This design was run with modified .lib files in place of the original ASAP7 PDK's. Gate delays, capacitances and power were changed (see the excerpt below), so these are not the results of the original ASAP7. The PDK's .lef, .gds and wire RC files are unchanged.

[config.mk]
export PLATFORM = asap7
export DESIGN_NAME = spi_slave_rx
export DESIGN_NICKNAME = d
export VERILOG_FILES = /design/src/rtl/spi_slave_rx.sv
export SDC_FILE = /design/constraint.sdc
export NUM_CORES = 1
export LEC_CHECK = 0
export ABC_AREA = 1
export BUFFER_PORTS_ARGS = -buffer_cell BUFx2_ASAP7_75t_R
export CAP_MARGIN = 10
export CORE_ASPECT_RATIO = 1.1
export CORE_MARGIN = 2.5
export CORE_UTILIZATION = 60
export CORNER = TC
export DETAILED_ROUTE_END_ITERATION = 10
export PLACE_DENSITY_LB_ADDON = 0.08
export SYNTH_ARGS = -nofsm -noshare
export SYNTH_HDL_FRONTEND = slang
export SYNTH_SLANG_ARGS = --single-unit
export TC_NLDM_LIB_FILES = /design/modified/asap7sc7p5t_AO_RVT_TT_nldm_211120.lib /design/modified/asap7sc7p5t_INVBUF_RVT_TT_nldm_220122.lib /design/modified/asap7sc7p5t_OA_RVT_TT_nldm_211120.lib /design/modified/asap7sc7p5t_SIMPLE_RVT_TT_nldm_211120.lib /design/modified/asap7sc7p5t_SEQ_RVT_TT_nldm_220123.lib
[constraint.sdc]
# times in ps, capacitances in fF
create_clock -name clk -period 460 [get_ports clk]
set_input_delay 92 -clock clk [delete_from_list [all_inputs] [get_ports clk]]
set_output_delay 92 -clock clk [all_outputs]
set_load 2 [all_outputs]
[src/rtl/spi_slave_rx.sv]
// SPI receive front-end: oversamples sclk/cs_n/mosi in the clk domain,
// assembles BITS-bit words and offers them on a valid/ready interface
// with single-cycle overrun and frame-error pulses.
module spi_slave_rx #(
   parameter int BITS      = 12,
   parameter bit LSB_FIRST = 1'b1
) (
   input  logic            clk,
   input  logic            rst_n,
   input  logic            sclk,
   input  logic            cs_n,
   input  logic            mosi,
   output logic [BITS-1:0] dout,
   output logic            dout_valid,
   input  logic            dout_ready,
   output logic            overrun,
   output logic            frame_err
);

   localparam int CW = $clog2(BITS + 1);

   typedef enum logic [1:0] {IDLE, SHIFT, DRAIN} state_t;

   // synchronizer chain; *_d_q is the extra delay stage used for edge detect
   logic sclk_s1_q, sclk_s_q, sclk_d_q;
   logic cs_s1_q, cs_s_q, cs_d_q;
   logic mosi_s1_q, mosi_s_q;

   logic rise;
   logic cs_rise;

   state_t          state_q, state_d;
   logic [CW-1:0]   cnt_q, cnt_d;
   logic [BITS-1:0] shift_q, shift_d;
   logic [BITS-1:0] dout_q, dout_d;
   logic            dout_valid_q, dout_valid_d;
   logic            overrun_q, overrun_d;
   logic            frame_err_q, frame_err_d;
   logic [BITS-1:0] word_nxt;
   logic            complete;

   assign rise    = sclk_s_q & ~sclk_d_q;
   assign cs_rise = cs_s_q & ~cs_d_q;

   // Two-flop synchronizers plus delay stage; idle-bus values on reset
   always_ff @(posedge clk or negedge rst_n) begin
      if (!rst_n) begin
         sclk_s1_q <= 1'b0;
         sclk_s_q  <= 1'b0;
         sclk_d_q  <= 1'b0;
         cs_s1_q   <= 1'b1;
         cs_s_q    <= 1'b1;
         cs_d_q    <= 1'b1;
         mosi_s1_q <= 1'b0;
         mosi_s_q  <= 1'b0;
      end else begin
         sclk_s1_q <= sclk;
         sclk_s_q  <= sclk_s1_q;
         sclk_d_q  <= sclk_s_q;
         cs_s1_q   <= cs_n;
         cs_s_q    <= cs_s1_q;
         cs_d_q    <= cs_s_q;
         mosi_s1_q <= mosi;
         mosi_s_q  <= mosi_s1_q;
      end
   end

   // Shift register contents with the current sampled bit merged in
   always_comb begin
      word_nxt = shift_q;
      if (LSB_FIRST) begin
         for (int i = 0; i < BITS; i++) begin
            if (cnt_q == CW'(i)) word_nxt[i] = mosi_s_q;
         end
      end else begin
         word_nxt = {shift_q[BITS-2:0], mosi_s_q};
      end
   end

   // Frame FSM, word completion and output-buffer handshake
   always_comb begin
      state_d      = state_q;
      cnt_d        = cnt_q;
      shift_d      = shift_q;
      dout_d       = dout_q;
      dout_valid_d = dout_valid_q & ~dout_ready;
      overrun_d    = 1'b0;
      frame_err_d  = 1'b0;
      complete     = 1'b0;
      case (state_q)
         IDLE: begin
            cnt_d   = '0;
            shift_d = '0;
            if (!cs_s_q) state_d = SHIFT;
         end
         SHIFT: begin
            // chip-select release takes priority over a coincident sclk rise
            if (cs_rise) begin
               frame_err_d = (cnt_q != '0);
               cnt_d       = '0;
               shift_d     = '0;
               state_d     = IDLE;
            end else if (rise) begin
               if (cnt_q == CW'(BITS - 1)) begin
                  complete = 1'b1;
                  cnt_d    = '0;
                  shift_d  = '0;
                  state_d  = DRAIN;
               end else begin
                  shift_d = word_nxt;
                  cnt_d   = cnt_q + CW'(1);
               end
            end
         end
         DRAIN: begin
            // trailing sclk edges after a full word are ignored
            if (cs_rise) state_d = IDLE;
         end
         default: state_d = IDLE;
      endcase
      if (complete) begin
         if (!dout_valid_q || dout_ready) begin
            dout_d       = word_nxt;
            dout_valid_d = 1'b1;
         end else begin
            overrun_d = 1'b1;
         end
      end
   end

   // State, datapath and registered outputs
   always_ff @(posedge clk or negedge rst_n) begin
      if (!rst_n) begin
         state_q      <= IDLE;
         cnt_q        <= '0;
         shift_q      <= '0;
         dout_q       <= '0;
         dout_valid_q <= 1'b0;
         overrun_q    <= 1'b0;
         frame_err_q  <= 1'b0;
      end else begin
         state_q      <= state_d;
         cnt_q        <= cnt_d;
         shift_q      <= shift_d;
         dout_q       <= dout_d;
         dout_valid_q <= dout_valid_d;
         overrun_q    <= overrun_d;
         frame_err_q  <= frame_err_d;
      end
   end

   assign dout       = dout_q;
   assign dout_valid = dout_valid_q;
   assign overrun    = overrun_q;
   assign frame_err  = frame_err_q;

endmodule

[asap7_excerpts/config.mk]
# From asap7/config.mk (excerpt)
# The design's config.mk overrides what is set with ?=.
export DONT_USE_CELLS          = *x1p*_ASAP7* *xp*_ASAP7*
export DONT_USE_CELLS          += SDF* ICG*
export PLACE_DENSITY ?= 0.60
export MIN_ROUTING_LAYER       ?= M2
export MIN_CLK_ROUTING_LAYER   ?= M4
export MAX_ROUTING_LAYER       ?= M7
[asap7_excerpts/tech.lef]
# From asap7/lef/asap7_tech_1x_201209.lef (excerpt)
LAYER M1
  TYPE ROUTING ;
  DIRECTION VERTICAL ;
  PITCH 0.036 ;
  WIDTH 0.018 ;
END M1
LAYER M2
  TYPE ROUTING ;
  DIRECTION HORIZONTAL ;
  WIDTH 0.018 ;
  PITCH 0.045 0.036 ;
END M2
LAYER M3
  TYPE ROUTING ;
  DIRECTION VERTICAL ;
  PITCH 0.036 ;
  WIDTH 0.018 ;
END M3
LAYER M4
  TYPE ROUTING ;
  DIRECTION HORIZONTAL ;
  PITCH 0.048 ;
  WIDTH 0.024 ;
END M4
LAYER M5
  TYPE ROUTING ;
  DIRECTION VERTICAL ;
  PITCH 0.048 ;
  WIDTH 0.024 ;
END M5
LAYER M6
  TYPE ROUTING ;
  DIRECTION HORIZONTAL ;
  PITCH 0.064 ;
  WIDTH 0.032 ;
END M6
LAYER M7
  TYPE ROUTING ;
  DIRECTION VERTICAL ;
  PITCH 0.064 ;
  WIDTH 0.032 ;
  TYPE ROUTING ;
  DIRECTION VERTICAL ;
END M7
# From asap7/lef/asap7sc7p5t_28_R_1x_220121a.lef (excerpt)
SITE asap7sc7p5t
  CLASS CORE ;
  SIZE 0.054 BY 0.270 ;
END asap7sc7p5t
[asap7_excerpts/setRC.tcl]
# From asap7/setRC.tcl (excerpt)
# Resistance in kohm and capacitance in fF, per um of wire. Final timing uses extracted values instead.
set_layer_rc -layer M2 -resistance 4.62311E-02 -capacitance 1.84542E-01
set_layer_rc -layer M3 -resistance 3.63251E-02 -capacitance 1.53955E-01
set_layer_rc -layer M4 -resistance 2.03083E-02 -capacitance 1.89434E-01
set_layer_rc -layer M5 -resistance 1.93005E-02 -capacitance 1.71593E-01
set_layer_rc -layer M6 -resistance 1.18619E-02 -capacitance 1.76146E-01
set_layer_rc -layer M7 -resistance 1.25311E-02 -capacitance 1.47030E-01
set_wire_rc -signal -resistance 3.23151E-02 -capacitance 1.73323E-01
set_wire_rc -clock -resistance 5.13971E-02 -capacitance 1.44549E-01
[asap7_excerpts/modified/cells.lib]
/* Modified .lib (not the original ASAP7 values) */
/* An excerpt, not the whole library; the values are the modified ones that the flow read. It holds,
   for a selection of cell families, the type with the most instances after synthesis of the first
   run. It also covers part of the worst setup path after layout of the first run. Some of that
   path's arcs have their delay table, with only the index points near the path's slews and loads.
   Further tables are examples, with their first few index points only. Units and nominal
   conditions, the same in each file, are given once. Everything else is left out. */
/* /design/modified/asap7sc7p5t_AO_RVT_TT_nldm_211120.lib (modified) */
library (asap7sc7p5t_AO_RVT_TT_nldm_211120) {
  delay_model : table_lookup;
  capacitive_load_unit (1,ff);
  leakage_power_unit : "1pW";
  time_unit : "1ps";
  voltage_unit : "1V";
  nom_voltage : 0.7;
  lu_table_template (delay_template_7x7_x1) {
    variable_1 : input_net_transition;
    variable_2 : total_output_net_capacitance;
  }
  cell (AOI21x1_ASAP7_75t_R) {
    area : 0.11664;
    leakage_power () {
      value : 189.169;
    }
    pin (Y) {
      direction : output;
      function : "(!A1 * !B) + (!A2 * !B)";
      max_capacitance : 23.04;
      timing () {
        related_pin : "A1";
        timing_sense : negative_unate;
        timing_type : combinational;
        cell_rise (delay_template_7x7_x1) {
          index_1 ("5, 10, 20");
          index_2 ("0.36, 0.72, 1.44");
          values ( \
            "10.7734, 12.7882, 16.6595", \
            "12.4179, 14.4135, 18.308", \
            "14.8715, 17.2739, 21.6018" \
          );
        }
      }
    }
    pin (A1) {
      direction : input;
      capacitance : 1.16815;
      rise_capacitance : 1.15377;
      fall_capacitance : 1.16815;
    }
    pin (A2) {
      direction : input;
      capacitance : 1.01145;
      rise_capacitance : 1.01145;
      fall_capacitance : 1.01059;
    }
    pin (B) {
      direction : input;
      capacitance : 1.19109;
      rise_capacitance : 1.19109;
      fall_capacitance : 1.18902;
    }
  }
}
/* /design/modified/asap7sc7p5t_INVBUF_RVT_TT_nldm_220122.lib (modified) */
library (asap7sc7p5t_INVBUF_RVT_TT_nldm_211120) {
  lu_table_template (delay_template_7x7_x1) {
    variable_1 : input_net_transition;
    variable_2 : total_output_net_capacitance;
  }
  cell (BUFx4f_ASAP7_75t_R) {
    area : 0.11664;
    leakage_power () {
      value : 305.594;
    }
    pin (Y) {
      direction : output;
      function : "A";
      max_capacitance : 184.32;
      timing () {
        related_pin : "A";
        timing_sense : positive_unate;
        timing_type : combinational;
        cell_rise (delay_template_7x7_x1) {
          index_1 ("5, 10, 20");
          index_2 ("2.88, 5.76, 11.52");
          values ( \
            "15.1356, 18.1425, 23.7008", \
            "16.6894, 19.7494, 25.3142", \
            "19.7309, 22.7538, 28.2853" \
          );
        }
      }
    }
    pin (A) {
      direction : input;
      capacitance : 0.95398;
      rise_capacitance : 0.95398;
      fall_capacitance : 0.953562;
    }
  }
  cell (INVx1_ASAP7_75t_R) {
    area : 0.04374;
    leakage_power () {
      value : 95.1554;
    }
    pin (Y) {
      direction : output;
      function : "!A";
      max_capacitance : 46.08;
    }
    pin (A) {
      direction : input;
      capacitance : 0.483544;
      rise_capacitance : 0.483544;
      fall_capacitance : 0.483325;
    }
  }
  cell (INVx2_ASAP7_75t_R) {
    area : 0.05832;
    pin (Y) {
      direction : output;
      function : "!A";
      max_capacitance : 92.16;
      timing () {
        related_pin : "A";
        timing_sense : negative_unate;
        timing_type : combinational;
        cell_fall (delay_template_7x7_x1) {
          index_1 ("20, 40");
          index_2 ("1.44, 2.88");
          values ( \
            "13.721, 18.5577", \
            "18.0177, 24.7028" \
          );
        }
      }
    }
    pin (A) {
      direction : input;
      capacitance : 0.930392;
      rise_capacitance : 0.930392;
      fall_capacitance : 0.929456;
    }
  }
}
/* /design/modified/asap7sc7p5t_OA_RVT_TT_nldm_211120.lib (modified) */
library (asap7sc7p5t_OA_RVT_TT_nldm_211120) {
  lu_table_template (delay_template_7x7_x1) {
    variable_1 : input_net_transition;
    variable_2 : total_output_net_capacitance;
  }
  power_lut_template (power_template_7x7_x1) {
    variable_1 : input_transition_time;
    variable_2 : total_output_net_capacitance;
  }
  cell (OAI21x1_ASAP7_75t_R) {
    area : 0.11664;
    leakage_power () {
      value : 145.688;
    }
    pin (Y) {
      direction : output;
      function : "(!A1 * !A2) + (!B)";
      max_capacitance : 46.08;
      timing () {
        related_pin : "A2";
        timing_sense : negative_unate;
        timing_type : combinational;
        cell_rise (delay_template_7x7_x1) {
          index_1 ("20, 40");
          index_2 ("5.76, 11.52, 23.04");
          values ( \
            "34.7312, 57.4307, 102.971", \
            "40.1827, 63.0701, 108.531" \
          );
        }
        cell_fall (delay_template_7x7_x1) {
          index_1 ("40, 80");
          index_2 ("0.72, 1.44, 2.88");
          values ( \
            "14.3433, 17.2746, 22.415", \
            "18.2609, 22.1837, 28.6455" \
          );
        }
      }
      internal_power () {
        related_pin : "B";
        when : "(!A1 * A2)";
        rise_power (power_template_7x7_x1) {
          index_1 ("5, 10");
          index_2 ("0.72, 1.44, 2.88");
          values ( \
            "0.584828, 0.591109, 0.601202", \
            "0.567793, 0.579169, 0.583304" \
          );
        }
      }
    }
    pin (A1) {
      direction : input;
      capacitance : 0.990036;
      rise_capacitance : 0.990036;
      fall_capacitance : 0.976375;
    }
    pin (A2) {
      direction : input;
      capacitance : 0.847722;
      rise_capacitance : 0.847722;
      fall_capacitance : 0.847656;
    }
    pin (B) {
      direction : input;
      capacitance : 1.11311;
      rise_capacitance : 1.11121;
      fall_capacitance : 1.11311;
    }
  }
}
/* /design/modified/asap7sc7p5t_SIMPLE_RVT_TT_nldm_211120.lib (modified) */
library (asap7sc7p5t_SIMPLE_RVT_TT_nldm_211120) {
  lu_table_template (delay_template_7x7_x1) {
    variable_1 : input_net_transition;
    variable_2 : total_output_net_capacitance;
  }
  power_lut_template (power_template_7x7_x1) {
    variable_1 : input_transition_time;
    variable_2 : total_output_net_capacitance;
  }
  cell (NAND2x1_ASAP7_75t_R) {
    area : 0.08748;
    leakage_power () {
      value : 175.172;
    }
    pin (Y) {
      direction : output;
      function : "(!A) + (!B)";
      max_capacitance : 46.08;
      internal_power () {
        related_pin : "B";
        rise_power (power_template_7x7_x1) {
          index_1 ("5, 10");
          index_2 ("0.72, 1.44, 2.88");
          values ( \
            "0.255941, 0.266123, 0.274369", \
            "0.245872, 0.253849, 0.263076" \
          );
        }
      }
    }
    pin (A) {
      direction : input;
      capacitance : 0.732735;
      rise_capacitance : 0.732735;
      fall_capacitance : 0.705939;
    }
    pin (B) {
      direction : input;
      capacitance : 0.732845;
      rise_capacitance : 0.731744;
      fall_capacitance : 0.732845;
    }
  }
  cell (NAND2x2_ASAP7_75t_R) {
    area : 0.1458;
    pin (Y) {
      direction : output;
      function : "(!A) + (!B)";
      max_capacitance : 92.16;
      timing () {
        related_pin : "A";
        timing_sense : negative_unate;
        timing_type : combinational;
        cell_fall (delay_template_7x7_x1) {
          index_1 ("10, 20, 40");
          index_2 ("1.44, 2.88, 5.76");
          values ( \
            "11.0364, 13.7301, 19.0002", \
            "13.2602, 16.4232, 22.0845", \
            "16.4687, 20.3894, 27.045" \
          );
        }
      }
      timing () {
        related_pin : "B";
        timing_sense : negative_unate;
        timing_type : combinational;
        cell_rise (delay_template_7x7_x1) {
          index_1 ("10, 20, 40");
          index_2 ("5.76, 11.52");
          values ( \
            "24.2202, 38.8327", \
            "28.7298, 43.2786", \
            "37.9034, 52.9349" \
          );
        }
      }
    }
    pin (A) {
      direction : input;
      capacitance : 1.42232;
      rise_capacitance : 1.42232;
      fall_capacitance : 1.36718;
    }
    pin (B) {
      direction : input;
      capacitance : 1.50924;
      rise_capacitance : 1.50822;
      fall_capacitance : 1.50924;
    }
  }
  cell (NOR2x1_ASAP7_75t_R) {
    area : 0.08748;
    leakage_power () {
      value : 180.538;
    }
    pin (Y) {
      direction : output;
      function : "(!A * !B)";
      max_capacitance : 46.08;
      timing () {
        related_pin : "B";
        timing_sense : negative_unate;
        timing_type : combinational;
        cell_rise (delay_template_7x7_x1) {
          index_1 ("5, 10, 20");
          index_2 ("1.44, 2.88");
          values ( \
            "11.721, 17.7111", \
            "13.3659, 19.291", \
            "16.6165, 22.7042" \
          );
        }
      }
    }
    pin (A) {
      direction : input;
      capacitance : 0.811102;
      rise_capacitance : 0.780632;
      fall_capacitance : 0.811102;
    }
    pin (B) {
      direction : input;
      capacitance : 0.823916;
      rise_capacitance : 0.823916;
      fall_capacitance : 0.821915;
    }
  }
  cell (OR3x1_ASAP7_75t_R) {
    area : 0.08748;
    leakage_power () {
      value : 117.556;
    }
    pin (Y) {
      direction : output;
      function : "(A) + (B) + (C)";
      max_capacitance : 46.08;
      timing () {
        related_pin : "A";
        timing_sense : positive_unate;
        timing_type : combinational;
        cell_rise (delay_template_7x7_x1) {
          index_1 ("5, 10");
          index_2 ("0.72, 1.44");
          values ( \
            "12.9056, 15.874", \
            "14.531, 17.4939" \
          );
        }
      }
    }
    pin (A) {
      direction : input;
      capacitance : 0.514613;
      rise_capacitance : 0.514613;
      fall_capacitance : 0.512788;
    }
    pin (B) {
      direction : input;
      capacitance : 0.481164;
      rise_capacitance : 0.471316;
      fall_capacitance : 0.481164;
    }
    pin (C) {
      direction : input;
      capacitance : 0.481413;
      rise_capacitance : 0.470647;
      fall_capacitance : 0.481413;
    }
  }
  cell (TIEHIx1_ASAP7_75t_R) {
    area : 0.04374;
    leakage_power () {
      value : 1.03466;
    }
    pin (H) {
      direction : output;
      function : "1";
    }
  }
}
/* /design/modified/asap7sc7p5t_SEQ_RVT_TT_nldm_220123.lib (modified) */
library (asap7sc7p5t_SEQ_RVT_TT_nldm_220123) {
  lu_table_template (delay_template_7x7) {
    variable_1 : input_net_transition;
    variable_2 : total_output_net_capacitance;
  }
  power_lut_template (passive_power_template_7x1) {
    variable_1 : input_transition_time;
  }
  cell (DFFASRHQNx1_ASAP7_75t_R) {
    area : 0.37908;
    leakage_power () {
      value : 453.031;
    }
    pin (QN) {
      direction : output;
      function : "IQN";
      max_capacitance : 46.08;
      timing () {
        related_pin : "CLK";
        timing_sense : non_unate;
        timing_type : rising_edge;
        cell_rise (delay_template_7x7) {
          index_1 ("20, 40");
          index_2 ("1.44, 2.88, 5.76");
          values ( \
            "50.486, 57.477, 69.0415", \
            "55.0478, 62.0478, 73.6156" \
          );
        }
      }
    }
    pin (CLK) {
      direction : input;
      capacitance : 0.425867;
      rise_capacitance : 0.425867;
      fall_capacitance : 0.424208;
      internal_power () {
        when : "(!D * !RESETN * !SETN * !QN)";
        rise_power (passive_power_template_7x1) {
          index_1 ("5, 10, 20");
          values ( \
            "0.437903, 0.433137, 0.425134" \
          );
        }
      }
    }
    pin (D) {
      direction : input;
      capacitance : 0.516745;
      rise_capacitance : 0.516745;
      fall_capacitance : 0.514055;
    }
    pin (RESETN) {
      direction : input;
      capacitance : 0.680607;
      rise_capacitance : 0.680607;
      fall_capacitance : 0.678338;
    }
    pin (SETN) {
      direction : input;
      capacitance : 0.993094;
      rise_capacitance : 0.991061;
      fall_capacitance : 0.993094;
    }
    ff (IQN,IQNN) {
      clear : "!SETN";
      clocked_on : "CLK";
      next_state : "!D";
      preset : "!RESETN";
    }
  }
}
# results with the modified .lib
-- Word-level counts from Yosys, hierarchy flattened
Cells that the tools add are included.
- register bits: 41
- input port bits: 6
- output and inout bits: 15
- word-level logic and storage cells: 84
- add/sub/neg operators: 1
- equal/unequal tests: 17
- multiplexer cells: 36
- bitwise logic cells: 6
- reductions and logical operators: 9
- operator list (kind ; number):
    $mux 12 ; 3
    $pmux 12 s2 ; 1
    $mux 1 ; 22
    $eq 4x3->1 const B ; 4
    $eq 4x4->1 const B ; 4
    $mux 4 ; 3
    $mux 2 ; 5
    $eq 4x2->1 const B ; 2
    $pmux 4 s2 ; 1
    $ne 3x3->1 const B ; 2
    $pmux 2 s3 ; 1
    $add 4x1->4 const B ; 1
    $eq 4x1->1 const B ; 1
    $logic_not 4->1 ; 1
    $ne 2x2->1 const B ; 2
    $reduce_and 2->1 ; 2
    $reduce_and 4->1 ; 1
    $reduce_bool 4->1 ; 1
    $and 1x1->1 ; 3
    $not 1->1 ; 3
    $eq 2x1->1 const B ; 1
    $eq 2x2->1 const B ; 1
    $logic_not 2->1 ; 1
    $reduce_bool 2->1 ; 1
    other kinds (2) ; 2

-- Longest topological paths before layout
Gate-level depths: netlist of the first run.
- depth in word-level cells: 6
- mapped depth: 8
- depth with buffers taken out: 7

-- Least setup slack after synthesis of the first run
No wires, ideal clock.
- kind: reg-to-reg
- start: register cnt_q[2]
- end: register dout_q[10] (netlist: dout[10])
- setup time: 20.5 ps
- arrival time: 235.4 ps
- required time: 439.5 ps
- path slack: 204.1 ps
- stages on the path, launching flop included: 9
- buffers on the path: 1
- path through: DFFASRHQNx1 -> INVx3 -> NOR2x1 -> NAND2x1 -> INVx3 -> NAND2x2 -> BUFx4f -> OAI21x1 -> OAI21x1
- word-level cells in the longest chain between the ends: 6
- ends and longest elaborated chain (what ; line ; source):
    from (decl) ; 33 ; logic [CW-1:0] cnt_q, cnt_d;
    from (signal assigned) ; 143 ; cnt_q <= cnt_d;
    $eq 4x4->1 ; 104 ; if (cnt_q == CW'(BITS - 1)) begin
    $mux 1 ; 104 ;
    $mux 1 ; 103 ; end else if (rise) begin
    $mux 1 ; 98 ; if (cs_rise) begin
    $mux 1 ; 90 ; case (state_q)
    $reduce_and 2->1 (no source line) ; - ;
    to (signal assigned) ; 145 ; dout_q <= dout_d;
    to (decl) ; 35 ; logic [BITS-1:0] dout_q, dout_d;
Parallel ways exist; a longest one is shown, timed or not.
A chain may end at the register's enable or synchronous reset.

-- Final worst setup path of the first run
- start: register state_q[1]
- end: register shift_q[5]
- word-level cells in the longest chain between the ends: 3
- ends and longest elaborated chain (what ; line ; source):
    from (decl) ; 32 ; state_t state_q, state_d;
    from (signal assigned) ; 142 ; state_q <= state_d;
    $eq 2x1->1 or $logic_not 2->1 (tied branches) ; 90 ;
    $ne 3x3->1 (no source line) or $reduce_bool 2->1 (tied branches) ; - ;
    $reduce_and 2->1 (no source line) ; - ;
    to (signal assigned) ; 144 ; shift_q <= shift_d;
    to (decl) ; 34 ; logic [BITS-1:0] shift_q, shift_d;
Parallel ways exist; a longest one is shown, timed or not.

-- Use of the excerpt's cells after synthesis of the first run
- cells by type (cell ; number ; area of all instances (µm²)):
    OAI21x1 ; 44 ; 5.132
    DFFASRHQNx1 ; 41 ; 15.542
    INVx1 ; 41 ; 1.793
    NAND2x1 ; 39 ; 3.412
    NOR2x1 ; 22 ; 1.925
    NAND2x2 ; 5 ; 0.729
    BUFx4f ; 2 ; 0.233
    OR3x1 ; 2 ; 0.175
    INVx2 ; 2 ; 0.117
    AOI21x1 ; 1 ; 0.117
    TIEHIx1 ; 1 ; 0.044
    other types (9) ; 23 ; 2.304
    all cells ; 223 ; 31.522

-- Slew, load and delay along the final worst setup path of the first run
With extracted wires. A load is pins plus wire; the timer also models wire resistance, so a delay can differ from the table's value at that load.
- kind: reg-to-reg
- launch clock arrival: 47.1 ps
- arc by arc (cell ; timing arc ; edge in and out ; wire delay to the input (ps) ; input transition (ps) ; fanout ; load capacitance (fF) ; cell delay (ps) ; output arrival (ps)):
    DFFASRHQNx1 ; CLK to QN ; rise to rise ; 0.0 ; 31.2 ; 4 ; 3.42 ; 62.1 ; 109.2
    INVx2 ; A to Y ; rise to fall ; 0.2 ; 36.6 ; 2 ; 1.54 ; 17.7 ; 127.1
    NOR2x1 ; B to Y ; fall to rise ; 0.1 ; 19.3 ; 2 ; 2.19 ; 19.4 ; 146.6
    NAND2x2 ; A to Y ; rise to fall ; 0.3 ; 26.6 ; 6 ; 5.64 ; 23.2 ; 170.1
    OAI21x1 ; A2 to Y ; fall to rise ; 0.7 ; 30.0 ; 19 ; 18.55 ; 85.0 ; 255.7
    INVx3 ; A to Y ; rise to fall ; 1.9 ; 179.3 ; 1 ; 1.55 ; 27.3 ; 285.0
    NAND2x2 ; B to Y ; fall to rise ; 0.1 ; 39.3 ; 11 ; 11.34 ; 51.3 ; 336.4
    OAI21x1 ; A2 to Y ; rise to fall ; 1.8 ; 76.4 ; 1 ; 0.89 ; 18.8 ; 357.0
- arrival time: 357.1 ps
- required time: 502.4 ps
- path slack: 145.2 ps

# results with the modified .lib
==> flow_metrics.tcl, run 1 <==
set metrics [dict create \
    status "complete, no violations" \
    synthTopCellsByCount "OAI21x1, DFFASRHQNx1, INVx1" \
    hold_path_class "reg -> reg" \
    power.internal_uw 202 \
    drv_slew 0 \
    gp_congestion 0.519 \
    avgSynthCellArea_um2 0.141 \
    cts_resized 0 \
    critPathTopFamily "compound AO/OA/AOI/OAI gates" \
    p_sw_frac 0.299 \
    cts_hold_buf 0 \
    fin_util 0.730 \
    design.die.area_um2 150 \
    postCtsSetupBuffers 0 \
    crit_buf_inv 2 \
    synthArstFlopShare 1.00 \
    synth_top_area_frac 0.493 \
    tritoncts "done" \
    max_cap_viol_count 0 \
    die_w_um 11.9 \
    path_max_fanout 19 \
    hold_path_end "sclk_s_q$_DFF_PN0_" \
    r2r_end "shift_q[5]$_DFFE_PN0P_" \
    arrival_ps 357 \
    clk_pin_slew_ps 31 \
    vdd_drop_max_uv 1870 \
    grt_pass1_vias 1736 \
    cts_htree_levels 2 \
    synth_cell_type_count 20 \
    ios 21 \
    grt_pass1_wl_um 786 \
    grt_max_degree 42 \
    hp-start "sclk_s1_q$_DFF_PN0_" \
    wl_per_cell_um 1.38 \
    clkSinkCount 41 \
    drive_above_1_share 0.186 \
    reg2regPathDepth 7 \
    grtUsageTotal 0.0396 \
    hold_path_depth 1 \
    drcViolationCount 0 \
    yosysWarnings 1 \
    core_um2 50.0 \
    grt.overflow.total 0 \
    p_per_area_mw_per_mm2 7910 \
    final_nets 290 \
    rows 27 \
    firstDrtPassIters 4 \
    yosysMostFrequentCell "OAI21x1" \
    fin_tns_setup_ps 0 \
    vias 1852 \
    totalWireLength_um 467 \
    min_period_ps 315 \
    syn_inst 223 \
    r2r_start "state_q[1]$_DFFE_PN0P_" \
    timing.final.crit_share 0.684 \
    rsz0062_at_grt "no" \
    rrSetupSlack_ps 145 \
    syn_area_um2 31.5 \
    hpwl_um 374 \
    p_clk_frac 0.230 \
    final-seq-area_um2 15.5 \
    cp-end-kind "register" \
    io_buffers 20 \
    yosysTopAreaCell "DFFASRHQNx1" \
    clkLatencyLatePin_ps 48 \
    synth_seq_cells 41 \
    seq_power_share 0.500 \
    crit_slowest_cell "OAI21x1" \
    synthToLayoutAreaGrowth_pct 15.7 \
    finalHoldViolCount 0 \
    multi_input_area_um2 13.0 \
    worstPathRequired_ps 502 \
    synth_top_flop_cell "DFFASRHQNx1" \
    finalSetupViolCount 0 \
    relSlewSlack 0.437 \
    crit_type "reg -> reg" \
    cts_root_buf "BUFx2" \
    die_y_um 12.6 \
    combPwrFrac 0.270 \
    crit_chain "INVx2 -> NOR2x1 -> NAND2x2 -> OAI21x1 -> INVx3 -> NAND2x2 -> OAI21x1" \
    routed_via_density 5.46 \
    yosysSeqAreaShare 0.493 \
    cts_buffer_depth 2 \
    ys_top_cells_by_area "DFFASRHQNx1, OAI21x1, NAND2x1, NOR2x1, INVx1" \
    num_antenna_cells 0 \
    n_fill_cell 296 \
    fmax_mhz 3180 \
    switching_power_uw 86.2 \
    drtAntennaViolNets 0 \
    clock_skew_ps 5.29 \
    power.leakage_nw 34.7 \
    cpPeakStageDelay_ps 85 \
    crit_path_start_kind "register" \
    cts_buffers 5 \
    initial_utilization 0.631 \
    first_iter_violations 47 \
    tightest_slew_ps 180 \
]
[flip-flops by register name, indices dropped and copies added (netlist names), 2 cells and up]
signal,count
state_q,2
dout,12
cnt_q,4
shift_q,12
[cell families after synthesis]
group	synth area share
AND/OR/NAND/NOR	0.207
flip-flops	0.493
buffers and inverters	0.0930
AO/OA/AOI/OAI	0.206
other	0.00139
[final cells by class]
cell class / instances / share of cell area
Clock inverter: 1 / 0.00200
Sequential cell: 41 / 0.426
Tap cell: 54 / 0.0432
Tie cell: 41 / 0.0492
Multi-Input combinational cell: 127 / 0.357
Timing Repair Buffer: 20 / 0.0400
Inverter: 48 / 0.0635
Clock buffer: 7 / 0.0196
[worst register-to-register path, stage by stage, from the launching register on]
cell and delay (ps):
DFFASRHQNx1 62, INVx2 18, NOR2x1 20, NAND2x2 23, OAI21x1 86, INVx3 29, NAND2x2 51, OAI21x1 21
[how the worst max path moves through the flow]
stage,startpoint,end,slack (ps),cells past startpoint
floorplan,cnt_q[2]$_DFFE_PN0P_,dout[10]$_DFFE_PN0P_,204,8
global placement,state_q[1]$_DFFE_PN0P_,shift_q[4]$_DFFE_PN0P_,151,7
detailed placement,state_q[1]$_DFFE_PN0P_,shift_q[7]$_DFFE_PN0P_,151,7
CTS,state_q[1]$_DFFE_PN0P_,shift_q[5]$_DFFE_PN0P_,147,7
global route,state_q[1]$_DFFE_PN0P_,shift_q[7]$_DFFE_PN0P_,130,7
finish,state_q[1]$_DFFE_PN0P_,shift_q[5]$_DFFE_PN0P_,145,7
[cell usage in the layout (no fill, tap or decap), types with 5 or more instances in the layout]
master,synthesis,layout
OAI21x1,44,44
BUFx2,2,25
NAND2x1,39,39
NAND2x2,5,5
NOR2x1,22,22
DFFASRHQNx1,41,41
TIEHIx1,1,41
INVx1,41,41
INVx3,4,5
OA21x2,11,11
[stage by stage]
stage	std cells	area, µm²	power [mW]	worst slack, ps	hold WS, ps
after floorplan	263	33.3	0.219	204	41.5
after global placement	331	35.7	0.226	151	41.8
after detailed placement	331	35.7	0.226	151	42.5
after CTS	339	36.5	0.289	147	39.8
after global routing	339	36.5	0.298	130	35.5
final	339	36.5	0.288	145	39.9
[power groups by stage]
stage / clock network (mW) / registers (mW) / logic [mW]
2_1_floorplan: 0 / 0.148 / 0.0711
3_3_place_gp: 0 / 0.148 / 0.0774
3_5_place_dp: 0 / 0.149 / 0.0778
4_1_cts: 0.0669 / 0.144 / 0.0780
5_1_grt: 0.0704 / 0.145 / 0.0825
6_report: 0.0663 / 0.144 / 0.0778
[layer usage]
| layer | GRT usage | up-vias | wire length, µm |
|---|---|---|---|
| M3 | 0.0746 | 56 | 227 |
| M4 | 0.0171 | 13 | 41 |
| M7 | 0 | - | 0 |
| M2 | 0.0899 | 1026 | 188 |
| M6 | 0 | 0 | 0 |
| M5 | 0.0117 | 0 | 10 |
| M1 | - | 757 | - |
No activity file was read; power rests on OpenSTA's default activity.
==> run 2, diff against run 1 <==
--- a/config.mk
+++ b/config.mk
@@ -10,7 +10,7 @@
 export CAP_MARGIN = 10
 export CORE_ASPECT_RATIO = 1.1
 export CORE_MARGIN = 2.5
-export CORE_UTILIZATION = 60
+export CORE_UTILIZATION = 59
 export CORNER = TC
 export DETAILED_ROUTE_END_ITERATION = 10
 export PLACE_DENSITY_LB_ADDON = 0.08
==> constraint.sdc (replaced) <==
# times in ps, capacitances in fF
create_clock -name clk -period 290 [get_ports clk]
set_input_delay 58 -clock clk [delete_from_list [all_inputs] [get_ports clk]]
set_output_delay 58 -clock clk [all_outputs]
set_load 2 [all_outputs]
# results with the modified .lib
==> run 2 against run 1 <==
  * Count of clock-buffer cells in the layout decreased by 2
  * Wire length increased by 1.7%
  * Critical path type unchanged
  * Final cell count increased by 0.88%
==> flow_metrics.tcl, run 2 (synthesis gave the netlist of run 1 again) <==
set metrics [dict create \
    status "complete, no violations" \
    pre_cts_ws_ps 29.4 \
    p_clk_frac 0.169 \
    grtUsageTotal 0.0410 \
    power.internal_uw 293 \
    crit_type "reg -> reg" \
    hpwl_um 378 \
    design_area_um2 36.5 \
    n_fill_cell 311 \
    hold_path_class "in -> reg" \
    cts_buffers 5 \
    worstPathRequired_ps 320 \
    fin_util 0.723 \
    clock_skew_ps 4.00 \
    cts_root_buf "BUFx2" \
    firstDrtPassIters 2 \
    max_cap_viol_count 0 \
    clkSinkCount 41 \
    power.leakage_nw 34.8 \
    tritoncts "done" \
    clk_pin_slew_ps 29 \
    fin_tns_setup_ps 0 \
    wl_per_cell_um 1.39 \
    finalHoldViolCount 0 \
    switching_power_uw 134 \
    finalSetupViolCount 0 \
    vdd_drop_max_uv 2920 \
    routed_via_density 5.65 \
    tightest_slew_ps 155 \
    combPwrFrac 0.293 \
    initial_utilization 0.626 \
    rows 27 \
    vias 1931 \
    rsz0062_at_grt "no" \
    gp_congestion 0.539 \
    hold_ws_ps 9.43 \
    die_y_um 12.7 \
    crit_path_start_kind "register" \
    p_sw_frac 0.313 \
    final_nets 293 \
    cts_hold_buf 0 \
    final_cell_mix "INVx1, OAI21x1, DFFASRHQNx1, TIEHIx1, NAND2x1" \
    drive_above_1_share 0.184 \
    grt_max_degree 42 \
    drv_slew 0 \
    cts_buffer_depth 2 \
    die_w_um 12.0 \
    grt.overflow.total 0 \
    path_max_fanout 15 \
    p_per_area_mw_per_mm2 11700 \
    io_buffers 20 \
    drcViolationCount 0 \
    seq_power_share 0.538 \
    grt_pass1_vias 1708 \
    totalWireLength_um 475 \
    design.die.area_um2 152 \
    core_um2 50.4 \
    grt_pass1_wl_um 804 \
    fmax_mhz 3840 \
    ios 21 \
    cp-end-kind "register" \
    cts_resized 0 \
    place_area_um2 36.0 \
    arrival_ps 291 \
    clkLatencyLatePin_ps 46 \
    min_period_ps 261 \
    drtAntennaViolNets 0 \
    cts_htree_levels 2 \
    postCtsSetupBuffers 0 \
    setup_slack_ps 29.3 \
    first_iter_violations 90 \
    synthToLayoutAreaGrowth_pct 15.6 \
    relSlewSlack 0.515 \
    timing.final.crit_share 0.899 \
    num_antenna_cells 0 \
]
-- run 2: cell types whose count changed in the layout (fill, tap and decap cells not counted), sizes merged --
cell	before	now
BUF	27	28
INV	49	51
-- run 2: final timing paths --
| check | start | slack (ps) | cells after the start | end |
|---|---|---|---|---|
| max | cnt_q[0]$_DFFE_PN0P_ | 29 | 6 | dout[8]$_DFFE_PN0P_ |
| min | mosi | 9 | 1 | mosi_s1_q$_DFF_PN0_ |
| max reg2reg | cnt_q[0]$_DFFE_PN0P_ | 29 | 6 | dout[8]$_DFFE_PN0P_ |
| min reg2reg | mosi_s1_q$_DFF_PN0_ | 41 | 1 | mosi_s_q$_DFF_PN0_ |
| max in group asynchronous | rst_n | 189 | 1 | cs_s_q$_DFF_PN1_ |
| min in group asynchronous | rst_n | 42 | 1 | dout_valid$_DFF_PN0_ |
-- run 2: cell type report --
| type | instances | area [µm²] | area share |
|---|---|---|---|
| timing repair buffer | 23 | 1.72 | 0.0472 |
| clock buffer | 5 | 0.365 | 0.0100 |
| tap | 54 | 1.57 | 0.0432 |
| clock inverter | 3 | 0.131 | 0.00360 |
| sequential | 41 | 15.5 | 0.426 |
| tie | 41 | 1.79 | 0.0492 |
| inverter | 48 | 2.32 | 0.0636 |
| multi-input combinational | 127 | 13.0 | 0.357 |
-- run 2: per-layer routing --
metal	vias to the layer above	global-route usage	wire length, µm
M2	1072	0.102	194
M5	0	0.0122	10
M1	763	-	-
M4	13	0.0124	42
M3	83	0.0737	228
M7	-	0	0
M6	0	0	0
-- run 2: power groups by stage --
stage	sequential [mW]	combinational [mW]	clock, mW
2_1_floorplan	0.235	0.113	0
3_3_place_gp	0.235	0.125	0
3_5_place_dp	0.236	0.126	0
4_1_cts	0.229	0.126	0.0737
5_1_grt	0.230	0.133	0.0798
6_report	0.229	0.125	0.0723
-- run 2: through the flow --
stage          total power [mW]  std cells
2_1_floorplan             0.348        263
3_3_place_gp              0.360        334
5_1_grt                   0.443        342
3_5_place_dp              0.362        334
6_report                  0.427        342
4_1_cts                   0.429        342
-- run 2: critical path, stage by stage (launching register included) --
cell	delay, ps
DFFASRHQNx1	65
NOR2x1	31
NAND2x1	40
INVx3	20
NAND2x2	53
OAI21x1	22
OAI21x1	11
==> run 3, diff against run 2 <==
==> constraint.sdc (replaced) <==
# times in ps, capacitances in fF
create_clock -name clk -period 270 [get_ports clk]
set_input_delay 54 -clock clk [delete_from_list [all_inputs] [get_ports clk]]
set_output_delay 54 -clock clk [all_outputs]
set_load 2 [all_outputs]
# results with the modified .lib
==> run 3 against run 2 <==
  * Register-to-register slack got worse by 14 ps
  * Sequential power is 6% higher
  * Utilization increased by 0.95 points
  * Largest power group unchanged
  * Wire length is 2.5% higher
  * Non-clock buffer count is 4 higher
  * Count of clock-buffer cells in the layout is 1 higher
  * Critical path type unchanged
  * Via count down 1.8%
  * First-iteration DRC count fell by 33%
  * Clock power up 28%
  * Largest cell class unchanged
==> flow_metrics.tcl, run 3 (synthesis gave the netlist of run 1 again) <==
set metrics [dict create \
    status "complete, no violations" \
    arrival_ps 285 \
    clock_skew_ps 4.20 \
    tritoncts "done" \
    hold_path_class "in -> reg" \
    place_area_um2 36.3 \
    drcViolationCount 0 \
    power.leakage_nw 35.6 \
    die_w_um 12.0 \
    design_area_um2 36.9 \
    wl_m2_um 199 \
    cts_htree_levels 2 \
    drive_above_1_share 0.199 \
    crit_chain "INVx3 -> NOR2x1 -> NAND2x1 -> INVx3 -> NAND2x2 -> OAI21x1 -> OAI21x1" \
    crit_buf_inv 2 \
    crit_type "reg -> reg" \
    final_nets 297 \
    grt.overflow.total 0 \
    grt_pass1_wl_um 851 \
    grtUsageTotal 0.0427 \
    final_cells 345 \
    drtAntennaViolNets 0 \
    clkSinkCount 41 \
    cpPeakStageDelay_ps 57 \
    wl_m3_um 235 \
    routed_via_density 5.50 \
    timing.final.crit_share 0.943 \
    num_antenna_cells 0 \
    path_max_fanout 15 \
    min_period_ps 255 \
    cts_buffer_depth 2 \
    cp-end-kind "register" \
    final_cell_mix "OAI21x1, INVx1, DFFASRHQNx1, TIEHIx1, NAND2x1" \
    rows 27 \
    totalWireLength_um 487 \
    clk_pin_slew_ps 29 \
    finalSetupViolCount 0 \
    setup_slack_ps 15.3 \
    hold_ws_ps 5.32 \
    core_um2 50.4 \
    relSlewSlack 0.660 \
    critPathTopFamily "simple AND/OR/NAND/NOR gates" \
    power.internal_uw 336 \
    p_per_area_mw_per_mm2 13000 \
    firstDrtPassIters 3 \
    crit_path_start_kind "register" \
    dp.cells 337 \
    cts_buffers 5 \
    cts_root_buf "BUFx2" \
    multi_input_area_um2 13.0 \
    drv_slew 0 \
    hpwl_um 392 \
    dr_wl_m4_um 41 \
    grt_max_degree 30 \
    crit_slowest_cell "DFFASRHQNx1" \
    final_common_cell "OAI21x1" \
    design.die.area_um2 152 \
    ios 21 \
    tightest_slew_ps 109 \
    final-seq-area_um2 15.5 \
    p_sw_frac 0.301 \
    wl_per_cell_um 1.41 \
    first_iter_violations 60 \
    clkLatencyLatePin_ps 47 \
    fmax_mhz 3930 \
    finalHoldViolCount 0 \
    switching_power_uw 145 \
    gp_congestion 0.527 \
    initial_utilization 0.626 \
    fin_tns_setup_ps 0 \
    synthToLayoutAreaGrowth_pct 17.2 \
    io_buffers 20 \
    die_y_um 12.7 \
    vias 1897 \
    pre_cts_ws_ps 13.2 \
    combPwrFrac 0.303 \
    n_fill_cell 270 \
    max_cap_viol_count 0 \
    seq_power_share 0.504 \
    rsz0062_at_grt "no" \
    grt_pass1_vias 1810 \
    p_clk_frac 0.193 \
    vdd_drop_max_uv 3950 \
    worstPathRequired_ps 301 \
]
## run 3: what timing repair did
| item | CTS | global route |
|---|---|---|
| endpoints found under the hold margin | 0 | 1 |
| hold buffers | 0 | 1 |
| setup buffers | 0 | 0 |
| resized for setup | 0 | 0 |
## run 3: final timing paths
check / start / endpoint / slack, ps / depth (start not counted)
max in group asynchronous: rst_n / mosi_s_q$_DFF_PN0_ / 176 / 2
max reg2reg: cnt_q[2]$_DFFE_PN0P_ / dout[10]$_DFFE_PN0P_ / 15 / 7
max: cnt_q[2]$_DFFE_PN0P_ / dout[10]$_DFFE_PN0P_ / 15 / 7
min reg2reg: mosi_s1_q$_DFF_PN0_ / mosi_s_q$_DFF_PN0_ / 42 / 1
min in group asynchronous: rst_n / dout[1]$_DFFE_PN0P_ / 23 / 1
min: sclk / sclk_s1_q$_DFF_PN0_ / 5 / 1
## run 3: final cells by class
type                            count  area share
Sequential cell                    41       0.421
Multi-Input combinational cell    127       0.352
Inverter                           48      0.0628
Timing Repair Buffer               27      0.0572
Tie cell                           41      0.0486
Tap cell                           54      0.0426
Clock buffer                        6      0.0146
Clock inverter                      1     0.00118
## run 3: worst register-to-register path: cells and delay by family, from the launching register on
kind	cells	stage delay [ps]
and+or+nand+nor	3	106
buffers and inverters	2	40
AOI/OAI and AO/OA	2	37
DFF	1	57
## run 3: routing by layer
metal,global-route usage,up-vias,part of all wire
M1,-,770,-
M2,0.101,1036,0.41
M3,0.0804,81,0.48
M4,0.0154,10,0.084
M5,0.0116,0,0.023
M6,0,0,0
M7,0,-,0
## run 3: through the flow
step | power [mW] | utilization
after floorplan | 0.373 | -
after global placement | 0.395 | 0.720
after detailed placement | 0.396 | 0.720
after CTS | 0.484 | 0.731
after global routing | 0.499 | 0.733
final | 0.482 | 0.733
## run 3: power by group through the flow
stage	Sequential [mW]	Combinational [mW]	Clock, mW
6_report	0.243	0.146	0.0929
5_1_grt	0.244	0.155	0.100
4_1_cts	0.243	0.147	0.0942
3_5_place_dp	0.250	0.146	0
3_3_place_gp	0.250	0.145	0
2_1_floorplan	0.252	0.121	0
